### config.mk
export PLATFORM = asap7
export DESIGN_NAME = counter_event_log
export DESIGN_NICKNAME = d
export VERILOG_FILES = /design/src/rtl/counters_pkg.sv /design/src/rtl/event_fifo.sv /design/src/rtl/counter_event_log.sv
export SDC_FILE = /design/constraint.sdc
export NUM_CORES = 1
export LEC_CHECK = 0
export ABC_CLOCK_PERIOD_IN_PS = 190
export BUFFER_PORTS_ARGS = -buffer_cell BUFx2_ASAP7_75t_R
export CORE_AREA = 1.2 1.2 16.7 16.9
export CORNER = BC
export DETAILED_ROUTE_END_ITERATION = 7
export DIE_AREA = 0 0 17.9 18.1
export GPL_ROUTABILITY_DRIVEN = 1
export PLACE_DENSITY = 0.59
export SLEW_MARGIN = 40
export SYNTH_ARGS = -nofsm -noshare
export SYNTH_HDL_FRONTEND = slang
export SYNTH_SLANG_ARGS = --single-unit
### constraint.sdc
# times in ps, capacitances in fF
create_clock -name clk -period 190 [get_ports clk]
set_input_delay 19 -clock clk [delete_from_list [all_inputs] [get_ports clk]]
set_output_delay 19 -clock clk [all_outputs]
set_load 0.5 [all_outputs]
### src/rtl/counters_pkg.sv
// Shared constants and the event record layout for the counter event logging path.
package counters_pkg;

   localparam int SIZE_DEF = 8;
   localparam int TS_W     = 16;

   localparam logic [1:0] SRC_RST1 = 2'b01;
   localparam logic [1:0] SRC_RST2 = 2'b10;
   localparam logic [1:0] SRC_BOTH = 2'b11;

   // Record layout at the default sum width; the log stores it flattened, src in the MSBs.
   typedef struct packed {
      logic [1:0]          src;
      logic [SIZE_DEF-1:0] sum;
      logic [TS_W-1:0]     ts;
   } event_rec_t;

endpackage

### src/rtl/event_fifo.sv
// Synchronous single-clock FIFO with full/empty flags and a combinational head read.
module event_fifo #(
   parameter int W     = 26,
   parameter int DEPTH = 4
) (
   input  logic         clk,
   input  logic         rst,
   input  logic         push,
   input  logic         pop,
   input  logic [W-1:0] wdata,
   output logic [W-1:0] rdata,
   output logic         full,
   output logic         empty
);

   localparam int AW = $clog2(DEPTH);

   logic [W-1:0]  mem [DEPTH];
   logic [AW-1:0] wr_ptr;
   logic [AW-1:0] rd_ptr;
   logic [AW:0]   count;
   logic          do_push;
   logic          do_pop;

   assign empty   = (count == '0);
   assign full    = (count == (AW+1)'(DEPTH));
   assign do_pop  = pop & ~empty;
   // A push into a full FIFO is only legal when the head leaves in the same cycle.
   assign do_push = push & (~full | do_pop);
   assign rdata   = mem[rd_ptr];

   always_ff @(posedge clk) begin
      if (do_push) begin
         mem[wr_ptr] <= wdata;
      end
   end

   always_ff @(posedge clk or posedge rst) begin
      if (rst) begin
         wr_ptr <= '0;
         rd_ptr <= '0;
         count  <= '0;
      end else begin
         if (do_push) begin
            wr_ptr <= wr_ptr + AW'(1);
         end
         if (do_pop) begin
            rd_ptr <= rd_ptr + AW'(1);
         end
         case ({do_push, do_pop})
            2'b10:   count <= count + (AW+1)'(1);
            2'b01:   count <= count - (AW+1)'(1);
            default: count <= count;
         endcase
      end
   end

endmodule

### src/rtl/counter_event_log.sv
// Logs rising edges of the two reset-stage requests with the current sum and a timestamp.
module counter_event_log
   import counters_pkg::*;
#(
   parameter int SIZE  = SIZE_DEF,
   parameter int DEPTH = 4
) (
   input  logic            clk,
   input  logic            rst,
   input  logic [SIZE-1:0] sum_in,
   input  logic            rst1_in,
   input  logic            rst2_in,
   output logic            out_valid,
   input  logic            out_ready,
   output logic [1:0]      out_src,
   output logic [SIZE-1:0] out_sum,
   output logic [TS_W-1:0] out_time,
   output logic [7:0]      drop_cnt,
   output logic            overflow
);

   localparam int REC_W = 2 + SIZE + TS_W;

   logic [TS_W-1:0]  ts;
   logic             prev1;
   logic             prev2;
   logic [1:0]       rise;
   logic             ev;
   logic             pop;
   logic             push;
   logic             full;
   logic             empty;
   logic [REC_W-1:0] wrec;
   logic [REC_W-1:0] hrec;

   assign rise = {rst2_in & ~prev2, rst1_in & ~prev1};
   assign ev   = |rise;
   assign wrec = {rise, sum_in, ts};

   // Handshake: the head transfers on a cycle with out_valid=1 and out_ready=1; the head
   // fields hold while out_valid=1 without a transfer, and out_ready is ignored when empty.
   assign out_valid = ~empty;
   assign pop       = out_valid & out_ready;
   assign push      = ev & (~full | pop);

   // Zeroed when empty so nothing stale shows during or after reset.
   assign {out_src, out_sum, out_time} = empty ? '0 : hrec;

   event_fifo #(
      .W     (REC_W),
      .DEPTH (DEPTH)
   ) u_fifo (
      .clk   (clk),
      .rst   (rst),
      .push  (push),
      .pop   (pop),
      .wdata (wrec),
      .rdata (hrec),
      .full  (full),
      .empty (empty)
   );

   // Previous values reset high so requests already asserted at release are not events.
   always_ff @(posedge clk or posedge rst) begin
      if (rst) begin
         ts       <= '0;
         prev1    <= 1'b1;
         prev2    <= 1'b1;
         drop_cnt <= '0;
         overflow <= 1'b0;
      end else begin
         ts    <= ts + 16'd1;
         prev1 <= rst1_in;
         prev2 <= rst2_in;
         if (ev && !push) begin
            overflow <= 1'b1;
            if (drop_cnt != 8'hFF) begin
               drop_cnt <= drop_cnt + 8'd1;
            end
         end
      end
   end

endmodule

==> reports/metrics.csv, run 1 <==
metric,value,unit
diodes,0,
areaGrowthSynthToFinish,21.3,%
grt_max_degree,35,
cp_max_fo,22,
die_area,324,sq um
first_pass_iters,3,
wl_per_cell,2.00,um
place.gp.congestion,0.542,
worst-path-buf-inv,3,
ys.flop_type,DFFHQNx1,
route.detailed.drc,0,
finalSetupViolCount,27,
cp_top_family,buffers and inverters,
slew_viol_final,0,
start_util,39.6,%
yosysSeqAreaShare,45.9,%
worst_slack,-45.4,ps
synthDominantCellAreaShare,32.2,%
synth_compound_area_share,23.0,%
dp_hpwl,1270,um
clock_path_buffers,2,
fp.coreArea,238,sq um
p_clk_share,18.2,%
wl,1940,um
rr_worst_depth,4,
clock.fmax,4250,MHz
yosys_warnings,1,
combPwrFrac,46.6,%
cp.depth,6,
swShare,32.6,%
io_buffers,48,
end_kind,primary output,
async_reset_ff_share,24.6,%
period_share,124,%
tightestPinTransition,56.6,ps
path_class,reg2out,
htreeDepth,4,
layout.nets,856,
drive_gt1_share,40.5,%
seqCellArea,43.2,sq um
rsz0062_at_grt,true,
topRoutingLayerUsed,M5,
clock_latency,61,ps
power_leakage,69.2,nW
min_period,235,ps
grt-ovfl-total,0,
start_kind,register,
grt_pass1_vias,6283,
cts_inserted_buffers,17,
synth.avg_cell_area,0.136,sq um
pre_cts_ws,4.33,ps
synthDistinctLibCells,30,
postPlaceCellArea,103,sq um
ctsRootBufferMaster,BUFx4,
synthSimpleGateAreaFrac,19.6,%
clock_skew,3.42,ps
grt_pass1_wl,3110,um
pwr-share-seq,35.2,%
hold_path_class,in2async,
floorplan.rows,57,
utilization,48.0,%
p_int,4.21,mW
cts_tree,done,
drt_iter0_markers,92,
ant_nets,0,
syn_area,94.1,sq um
r2r-start,ts[3],
clkSinkCount,138,
final_cells,970,
m3_length,974,um
synth_xor_area_share,3.58,%
crit_end,out_sum[7],
hold_violations,0,
rrSetupSlack,2,ps
grt_usage,7.43,%
dp_cells,881,
vias,6572,
power.density,54800,nW/um^2
p_sw,2.04,mW
multi_input_comb_area,43.9,sq um
ys_ff_latch,138,
crit_required,171,ps
violations,negative setup slack,
synth_comb_area_leader,compound AO/OA/AOI/OAI gates,
max-vdd-ir-drop,0.0158,V
slowest_stage,DFFASRHQNx1,
synth_area_leader_cell,DFFHQNx1,
r2r_end,ts[15],
yosys-top-cells-count,"DFFHQNx1, NAND2x1, INVx1",
synth.most_common_cell,DFFHQNx1,
io_pins,49,
path_cells,"BUFx3, BUFx24, NAND2x1, OA211x2, OA21x2, BUFx2",
syn_inst,691,
dieHeight,18.1,um
maxCapViolations,0,
synthAdderAreaFrac,0,%
relSlewSlack,82.3,%
arrival,216,ps
status,"complete, but fails checks",
wl_m4,121,um
die_x,17.9,um
final_cell_area,114,sq um
m2_length,814,um
fill_cells,1195,
cp-startpoint,u_fifo.rd_ptr[0],
yosys-top-cells-area,"DFFHQNx1, DFFASRHQNx1, OA211x2",
vias_per_cell,6.78,
clkTransAtPathRegs,12,ps
slowest_delay,45,ps
==> tightest hold or removal path: cells and delay by family <==
kind	cells	cell delay, ps
buf+inv	6	70
==> worst min path at each step <==
stage / endpoint
5_1_grt: u_fifo.count[2]
3_5_place_dp: prev1
2_1_floorplan: prev1
3_3_place_gp: prev1
4_1_cts: u_fifo.count[2]
6_report: drop_cnt[1]
==> cell usage in the layout (no fill, tap or decap), drive strengths merged, types with 25 or more instances in the layout <==
master / Yosys / layout
AND3: 55 / 55
INV: 66 / 71
DFFHQN: 104 / 104
TIEHI: 1 / 34
NAND2: 74 / 74
DFFASRHQN: 34 / 34
AND2: 25 / 25
AOI21: 48 / 48
BUF: 58 / 185
OA211: 56 / 56
OA21: 45 / 45
AO21: 43 / 43
==> repair_timing <==
action                                  CTS  global route
hold buffers                             44             0
endpoints found under the setup margin   27            30
hold endpoints to repair                 74             0
gates cloned                              3             1
resized for setup                        17             6
setup buffers                             8             1
pin swaps                                 1             7
==> metrics by stage <==
step / TNS [ps] / power (mW) / hold WS [ps]
2_1_floorplan: -67.4 / 4.33 / 9.03
3_3_place_gp: 0 / 4.88 / 24.5
3_5_place_dp: 0 / 4.91 / 24.6
4_1_cts: -1132 / 6.26 / 6.13
5_1_grt: -1317 / 6.48 / 6.64
6_report: -1128 / 6.25 / 7.73
==> cells by family (layout without fill, tap and decap cells) <==
family / count (synthesis) / in the layout
buffers and inverters: 124 / 256
DFF: 138 / 138
AOI/OAI and AO/OA: 201 / 201
other: 1 / 34
and+or+nand+nor: 206 / 206
xor gates and xnor gates: 21 / 21
==> power groups by stage <==
stage               sequential [mW]  combinational [mW]  clock [mW]
floorplan                      2.21                2.11           0
global placement               2.23                2.65           0
detailed placement             2.23                2.68           0
CTS                            2.20                2.91        1.15
global route                   2.23                3.07        1.18
finish                         2.20                2.91        1.13
==> final cells by class <==
type	instances	share of cell area, %
clock buffers	27	4.23
clock inverters	5	0.319
inverters	66	2.53
multi-input cells	428	38.5
flip-flops and latches	138	37.9
well taps	114	2.91
tie cells	34	1.30
repair buffers	158	12.4
==> state kept, by name, indices dropped and copies added (netlist names) <==
name / flops
drop_cnt: 8
overflow: 1
prev1: 1
prev2: 1
ts: 16
u_fifo.count: 3
u_fifo.mem: 104
u_fifo.rd_ptr: 2
u_fifo.wr_ptr: 2
==> routing by layer <==
layer  up-vias  global-route usage, %
M7           -                      0
M6           0                      0
M5           0                   1.75
M4          48                   1.73
M3         269                   15.3
M2        3674                   17.4
M1        2581                      -
Power figures use the tool's default switching activity.
==> run 2: changes to the inputs <==
--- a/config.mk
+++ b/config.mk
@@ -7,12 +7,14 @@
 export LEC_CHECK = 0
 export ABC_CLOCK_PERIOD_IN_PS = 190
 export BUFFER_PORTS_ARGS = -buffer_cell BUFx2_ASAP7_75t_R
+export CELL_PAD_IN_SITES_DETAIL_PLACEMENT = 0
+export CELL_PAD_IN_SITES_GLOBAL_PLACEMENT = 1
 export CORE_AREA = 1.2 1.2 16.7 16.9
 export CORNER = BC
 export DETAILED_ROUTE_END_ITERATION = 7
 export DIE_AREA = 0 0 17.9 18.1
 export GPL_ROUTABILITY_DRIVEN = 1
-export PLACE_DENSITY = 0.59
+export PLACE_DENSITY = 0.7
 export SLEW_MARGIN = 40
 export SYNTH_ARGS = -nofsm -noshare
 export SYNTH_HDL_FRONTEND = slang
==> run 2 against run 1 <==
  * Global-route usage is 0.19 points higher
  * The flow still finishes with violations (negative setup slack)
  * Via count is 0.27% higher
  * Highest routed layer unchanged
  * Sequential cell count stayed put
  * Critical endpoint is now out_src[0]
  * Final cell count is 0.31% higher
  * Setup slack worse by 0.52 ps
  * Die area stayed put
  * Critical path depth stayed put
  * Worst hold slack worse by 5.5 ps
  * First-iteration DRC count is 33% higher
  * Clock skew is 0.42 ps higher
  * Non-clock buffer count is 3 higher
  * Core utilization is 0.36 points higher
==> reports/metrics.csv, run 2 (synthesis gave the netlist of run 1 again) <==
metric,value,unit,change
clock_skew,3.84,ps,+0.418 ps
layout.nets,859,,+0.35%
path_class,reg2out,,
final_cell_mix,"DFFHQNx1, BUFx2, NAND2x1, INVx1, OA211x2",,
period_share,124,%,+0.27 points
violations,negative setup slack,,
tightestPinTransition,105,ps,+48.1 ps
start_util,39.6,%,unchanged
maxCapViolations,0,,unchanged
route.detailed.drc,0,,unchanged
power_leakage,70.0,nW,+1.1%
clock_path_buffers,2,,unchanged
fill_cells,1203,,+0.67%
io_pins,49,,unchanged
postPlaceCellArea,103,sq um,about the same
max-vdd-ir-drop,0.0139,V,-12%
clock_latency,62,ps,about the same
vias,6590,,+0.27%
top_regs,"u_fifo.mem x104, ts x16, drop_cnt x8",,
wl_per_cell,2.04,um,+1.8%
rsz0062_at_grt,true,,
drive_gt1_share,40.9,%,+0.32 points
areaGrowthSynthToFinish,22.2,%,
floorplan.rows,57,,unchanged
power.density,55500,nW/um^2,+1.3%
regMostFlops,u_fifo.mem,,
ctsRootBufferMaster,BUFx4,,
start_kind,register,,
power,6.38,mW,+2.1%
final_cell_area,115,sq um,+0.74%
grt_usage,7.62,%,+0.19 points
fp.coreArea,238,sq um,unchanged
slew_viol_final,0,,unchanged
min_period,236,ps,+0.518 ps
crit_required,171,ps,about the same
first_pass_iters,4,,+1
finalSetupViolCount,27,,unchanged
vias_per_cell,6.77,,about the same
clkSinkCount,138,,unchanged
end_kind,primary output,,
layout_commonest_cell,DFFHQNx1,,
cts_inserted_buffers,17,,unchanged
status,"complete, but fails checks",,
grt_pass1_vias,6255,,-0.45%
worst_slack,-45.9,ps,-0.518 ps
dieHeight,18.1,um,unchanged
largest_register_ffs,104,,unchanged
diodes,0,,unchanged
drt_iter0_markers,122,,+33%
grt-ovfl-total,0,,unchanged
place.gp.congestion,0.563,,+3.9%
htreeDepth,4,,unchanged
die_x,17.9,um,unchanged
ant_nets,0,,unchanged
clkTransAtPathRegs,12,ps,about the same
cts_tree,done,,
hold_violations,0,,unchanged
grt_max_degree,28,,-20%
grt_pass1_wl,3160,um,+1.6%
dp_hpwl,1290,um,+1.9%
hold_ws,2.22,ps,-5.51 ps
hold_path_class,in2async,,
relSlewSlack,67.3,%,-15 points
cp_max_fo,12,,-45%
arrival,217,ps,about the same
wl,1990,um,+2.2%
io_buffers,48,,unchanged
die_area,324,sq um,unchanged
pre_cts_ws,3.26,ps,-1.07 ps
clock.fmax,4240,MHz,-0.22%
==> run 2: what timing repair did <==
item	CTS	global route
resized for setup	29	17
hold endpoints to repair	54	0
pin swaps	4	12
hold buffers	43	0
cloned	3	1
setup buffers	6	4
endpoints found under the setup margin	27	34
==> run 2: worst paths after layout <==
| path | startpoint | to | slack, ps | cells past startpoint |
|---|---|---|---|---|
| max | u_fifo.rd_ptr[0] | out_src[0] | -46 | 6 |
| min | rst | overflow | 2 | 4 |
| max reg2reg | ts[3] | ts[15] | 2 | 4 |
| min reg2reg | u_fifo.mem[1][3] | u_fifo.mem[1][3] | 36 | 1 |
| max in group asynchronous | rst | ts[4] | 123 | 5 |
| min in group clk | out_ready | u_fifo.count[2] | 8 | 5 |
==> run 2: power breakdown <==
group | total [mW] | switching, mW | internal [mW] | leakage, nW
clock | 1.20 | 0.462 | 0.736 | 5.09
sequential | 2.20 | 0.320 | 1.88 | 19.5
combinational | 2.98 | 1.30 | 1.68 | 45.4
total | 6.38 | 2.09 | 4.29 | 70.0
==> run 2: metrics by stage <==
step	utilization, %	setup TNS [ps]	std cells
after floorplan	-	-67.4	724
after global placement	43.5	0	884
after detailed placement	43.5	0	884
after CTS	48.0	-1169	968
after global routing	48.4	-1361	973
final	48.4	-1128	973
==> run 2: layout make-up <==
type / count / area [sq um] / share of cell area [%]
repair buffers: 161 / 14.7 / 12.7
multi-input cells: 428 / 43.9 / 38.2
tie cells: 34 / 1.49 / 1.29
flip-flops and latches: 138 / 43.2 / 37.6
well taps: 114 / 3.32 / 2.89
inverters: 66 / 2.89 / 2.51
clock buffers: 24 / 4.87 / 4.24
clock inverters: 8 / 0.656 / 0.571
==> run 2: critical path, cell delays in order (launching register included) <==
cell	delay, ps
DFFASRHQNx1	49
BUFx6f	22
BUFx6f	19
NAND2x1	6
OA211x2	26
OA21x2	18
BUFx2	13
==> run 2: metal layers <==
layer  vias up  global-route usage (%)  wire [um]
M7           -                       0          0
M6           0                       0          0
M5           0                    1.61         27
M4          38                    1.99        138
M3         298                    15.6        996
M2        3666                    17.8        823
M1        2588                       -          -
==> run 3: changes to the inputs <==
--- a/config.mk
+++ b/config.mk
@@ -9,12 +9,12 @@
 export BUFFER_PORTS_ARGS = -buffer_cell BUFx2_ASAP7_75t_R
 export CELL_PAD_IN_SITES_DETAIL_PLACEMENT = 0
 export CELL_PAD_IN_SITES_GLOBAL_PLACEMENT = 1
-export CORE_AREA = 1.2 1.2 16.7 16.9
+export CORE_AREA = 1.2 1.2 19.1 19.3
 export CORNER = BC
 export DETAILED_ROUTE_END_ITERATION = 7
-export DIE_AREA = 0 0 17.9 18.1
+export DIE_AREA = 0 0 20.3 20.5
 export GPL_ROUTABILITY_DRIVEN = 1
-export PLACE_DENSITY = 0.7
+export PLACE_DENSITY = 0.56
 export SLEW_MARGIN = 40
 export SYNTH_ARGS = -nofsm -noshare
 export SYNTH_HDL_FRONTEND = slang
==> run 3 against run 2 <==
  * The run still ends with negative setup slack unresolved
  * Setup slack worse by 2.2 ps
  * Largest cell class unchanged
  * Total power up 2.3%
  * Final area grew 1.7%
==> reports/metrics.csv, run 3 (synthesis gave the netlist of run 1 again) <==
metric,value,unit,change
status,"complete, but fails checks",,
violations,negative setup slack,,
start_util,29.6,%,-10 points
r2r-start,ts[0],,
period_share,125,%,+1.2 points
ctsRootBufferMaster,BUFx4,,
power.density,55800,nW/um^2,+0.63%
tightestPinTransition,106,ps,+1.40 ps
die_area,416,sq um,+28%
io_pins,49,,unchanged
clock_latency,63,ps,about the same
p_sw,2.14,mW,+2.8%
worst_slack,-48.1,ps,-2.20 ps
vias_per_cell,6.68,,-1.4%
clkTransAtPathRegs,15,ps,+3 ps
regMostFlops,u_fifo.mem,,
diodes,0,,unchanged
p_int,4.38,mW,+2.1%
grt_usage,6.26,%,-1.4 points
dieHeight,20.5,um,+13%
end_kind,primary output,,
drive_gt1_share,41.4,%,+0.53 points
drt_iter0_markers,135,,+11%
slew_viol_final,0,,unchanged
final_cells,997,,+2.5%
layout_commonest_cell,DFFHQNx1,,
fill_cells,1531,,+27%
cp_max_fo,11,,-1
rrSetupSlack,3,ps,about the same
place.gp.congestion,0.547,,-2.8%
vias,6660,,+1.1%
grt_max_degree,28,,unchanged
start_kind,register,,
rr_worst_depth,4,,unchanged
cp-startpoint,u_fifo.rd_ptr[0],,
crit_required,171,ps,about the same
areaGrowthSynthToFinish,24.2,%,
finalSetupViolCount,27,,unchanged
route.detailed.drc,0,,unchanged
clock.fmax,4200,MHz,-0.93%
m2_length,913,um,+11%
relSlewSlack,66.9,%,-0.44 points
ant_nets,0,,unchanged
die_x,20.3,um,+13%
wl,2120,um,+6.6%
clock_skew,4.43,ps,+0.590 ps
first_pass_iters,4,,unchanged
clkSinkCount,138,,unchanged
final_cell_area,117,sq um,+1.7%
dp_cells,907,,+2.6%
floorplan.rows,66,,+16%
m3_length,1020,um,+2.7%
wl_per_cell,2.12,um,+4.1%
path_class,reg2out,,
top_regs,"u_fifo.mem x104, ts x16, drop_cnt x8",,
arrival,219,ps,+2 ps
final_cell_mix,"DFFHQNx1, BUFx2, NAND2x1, BUFx3, INVx1",,
dp_hpwl,1370,um,+6.1%
clock_path_buffers,2,,unchanged
postPlaceCellArea,104,sq um,+0.93%
max-vdd-ir-drop,0.0121,V,-13%
hold_path_class,in2async,,
p_clk_share,19.4,%,+0.6 points
pre_cts_ws,5.36,ps,+2.10 ps
pwr-share-seq,33.7,%,-0.8 points
swShare,32.8,%,+0.14 points
min_period,238,ps,+2.20 ps
grt-ovfl-total,0,,unchanged
hold_violations,0,,unchanged
htreeDepth,4,,unchanged
combPwrFrac,46.9,%,+0.2 points
maxCapViolations,0,,unchanged
io_buffers,48,,unchanged
r2r_end,ts[15],,
cts_tree,done,,
grt_pass1_vias,6156,,-1.6%
crit_end,out_time[8],,
rsz0062_at_grt,true,,
cts_inserted_buffers,17,,unchanged
power_leakage,71.6,nW,+2.4%
largest_register_ffs,104,,unchanged
grt_pass1_wl,3260,um,+3.4%
fp.coreArea,318,sq um,+34%
wl_m4,139,um,+0.72%
layout.nets,866,,+0.81%
==> run 3: cell types whose count changed in the layout (fill, tap and decap cells not counted), moves of 4 or more <==
cell | previous run | this run
INVx5 | 1 | 6
BUFx3 | 54 | 66
BUFx2 | 82 | 78
BUFx12f | 3 | 8
BUFx6f | 19 | 11
==> run 3: worst min path at each step <==
stage	slack, ps	startpoint	end	cells past startpoint
final	0.9	rst	overflow	4
after global routing	3	rst	overflow	4
after CTS	1	rst	overflow	4
after detailed placement	25	rst1_in	prev1	1
after global placement	25	rst1_in	prev1	1
after floorplan	9	rst1_in	prev1	0
==> run 3: metrics by stage <==
stage	utilization [%]	hold slack (ps)	setup TNS (ps)	total power, mW
final	36.8	0.891	-1155	6.53
after global routing	36.8	2.50	-1378	6.77
after CTS	36.6	1.45	-1205	6.55
after detailed placement	32.9	24.7	0	4.95
after global placement	32.9	24.8	0	4.93
after floorplan	-	9.03	-67.4	4.33
==> run 3: layout make-up <==
class,count,area [sq um],share of cell area [%]
Multi-Input combinational cell,428,43.9,37.6
Sequential cell,138,43.2,37.0
Timing Repair Buffer,168,15.7,13.4
Clock buffer,21,4.91,4.20
Tap cell,132,3.85,3.29
Inverter,66,2.90,2.48
Tie cell,34,1.49,1.27
Clock inverter,10,0.904,0.773
==> run 3: timing repair <==
action | in CTS | in global routing
hold endpoints to repair | 54 | 0
endpoints found under the setup margin | 27 | 30
setup buffers | 5 | 4
pin swaps | 7 | 15
cloned | 5 | 2
resized for setup | 46 | 2
hold buffers | 43 | 0
==> run 3: power groups by stage <==
stage / Clock [mW] / Combinational, mW / Sequential [mW]
final: 1.26 / 3.06 / 2.20
after global routing: 1.32 / 3.22 / 2.23
after CTS: 1.28 / 3.07 / 2.20
after detailed placement: 0 / 2.72 / 2.23
after global placement: 0 / 2.70 / 2.23
after floorplan: 0 / 2.11 / 2.21
==> run 3: critical path, stage by stage (launching register included) <==
cell,delay [ps]
DFFASRHQNx1,42
BUFx6f,17
BUFx12f,15
BUFx12f,16
NAND2x1,7
OA211x2,26
OA21x2,17
BUFx3,12
==> run 3: metal layers <==
| layer | up-vias | part of all wire (%) | global-route usage, % |
|---|---|---|---|
| M3 | 278 | 48 | 12.4 |
| M2 | 3747 | 43 | 14.9 |
| M6 | 0 | 0 | 0 |
| M7 | - | 0 | 0 |
| M1 | 2600 | - | - |
| M4 | 35 | 6.6 | 1.68 |
| M5 | 0 | 1.9 | 1.46 |
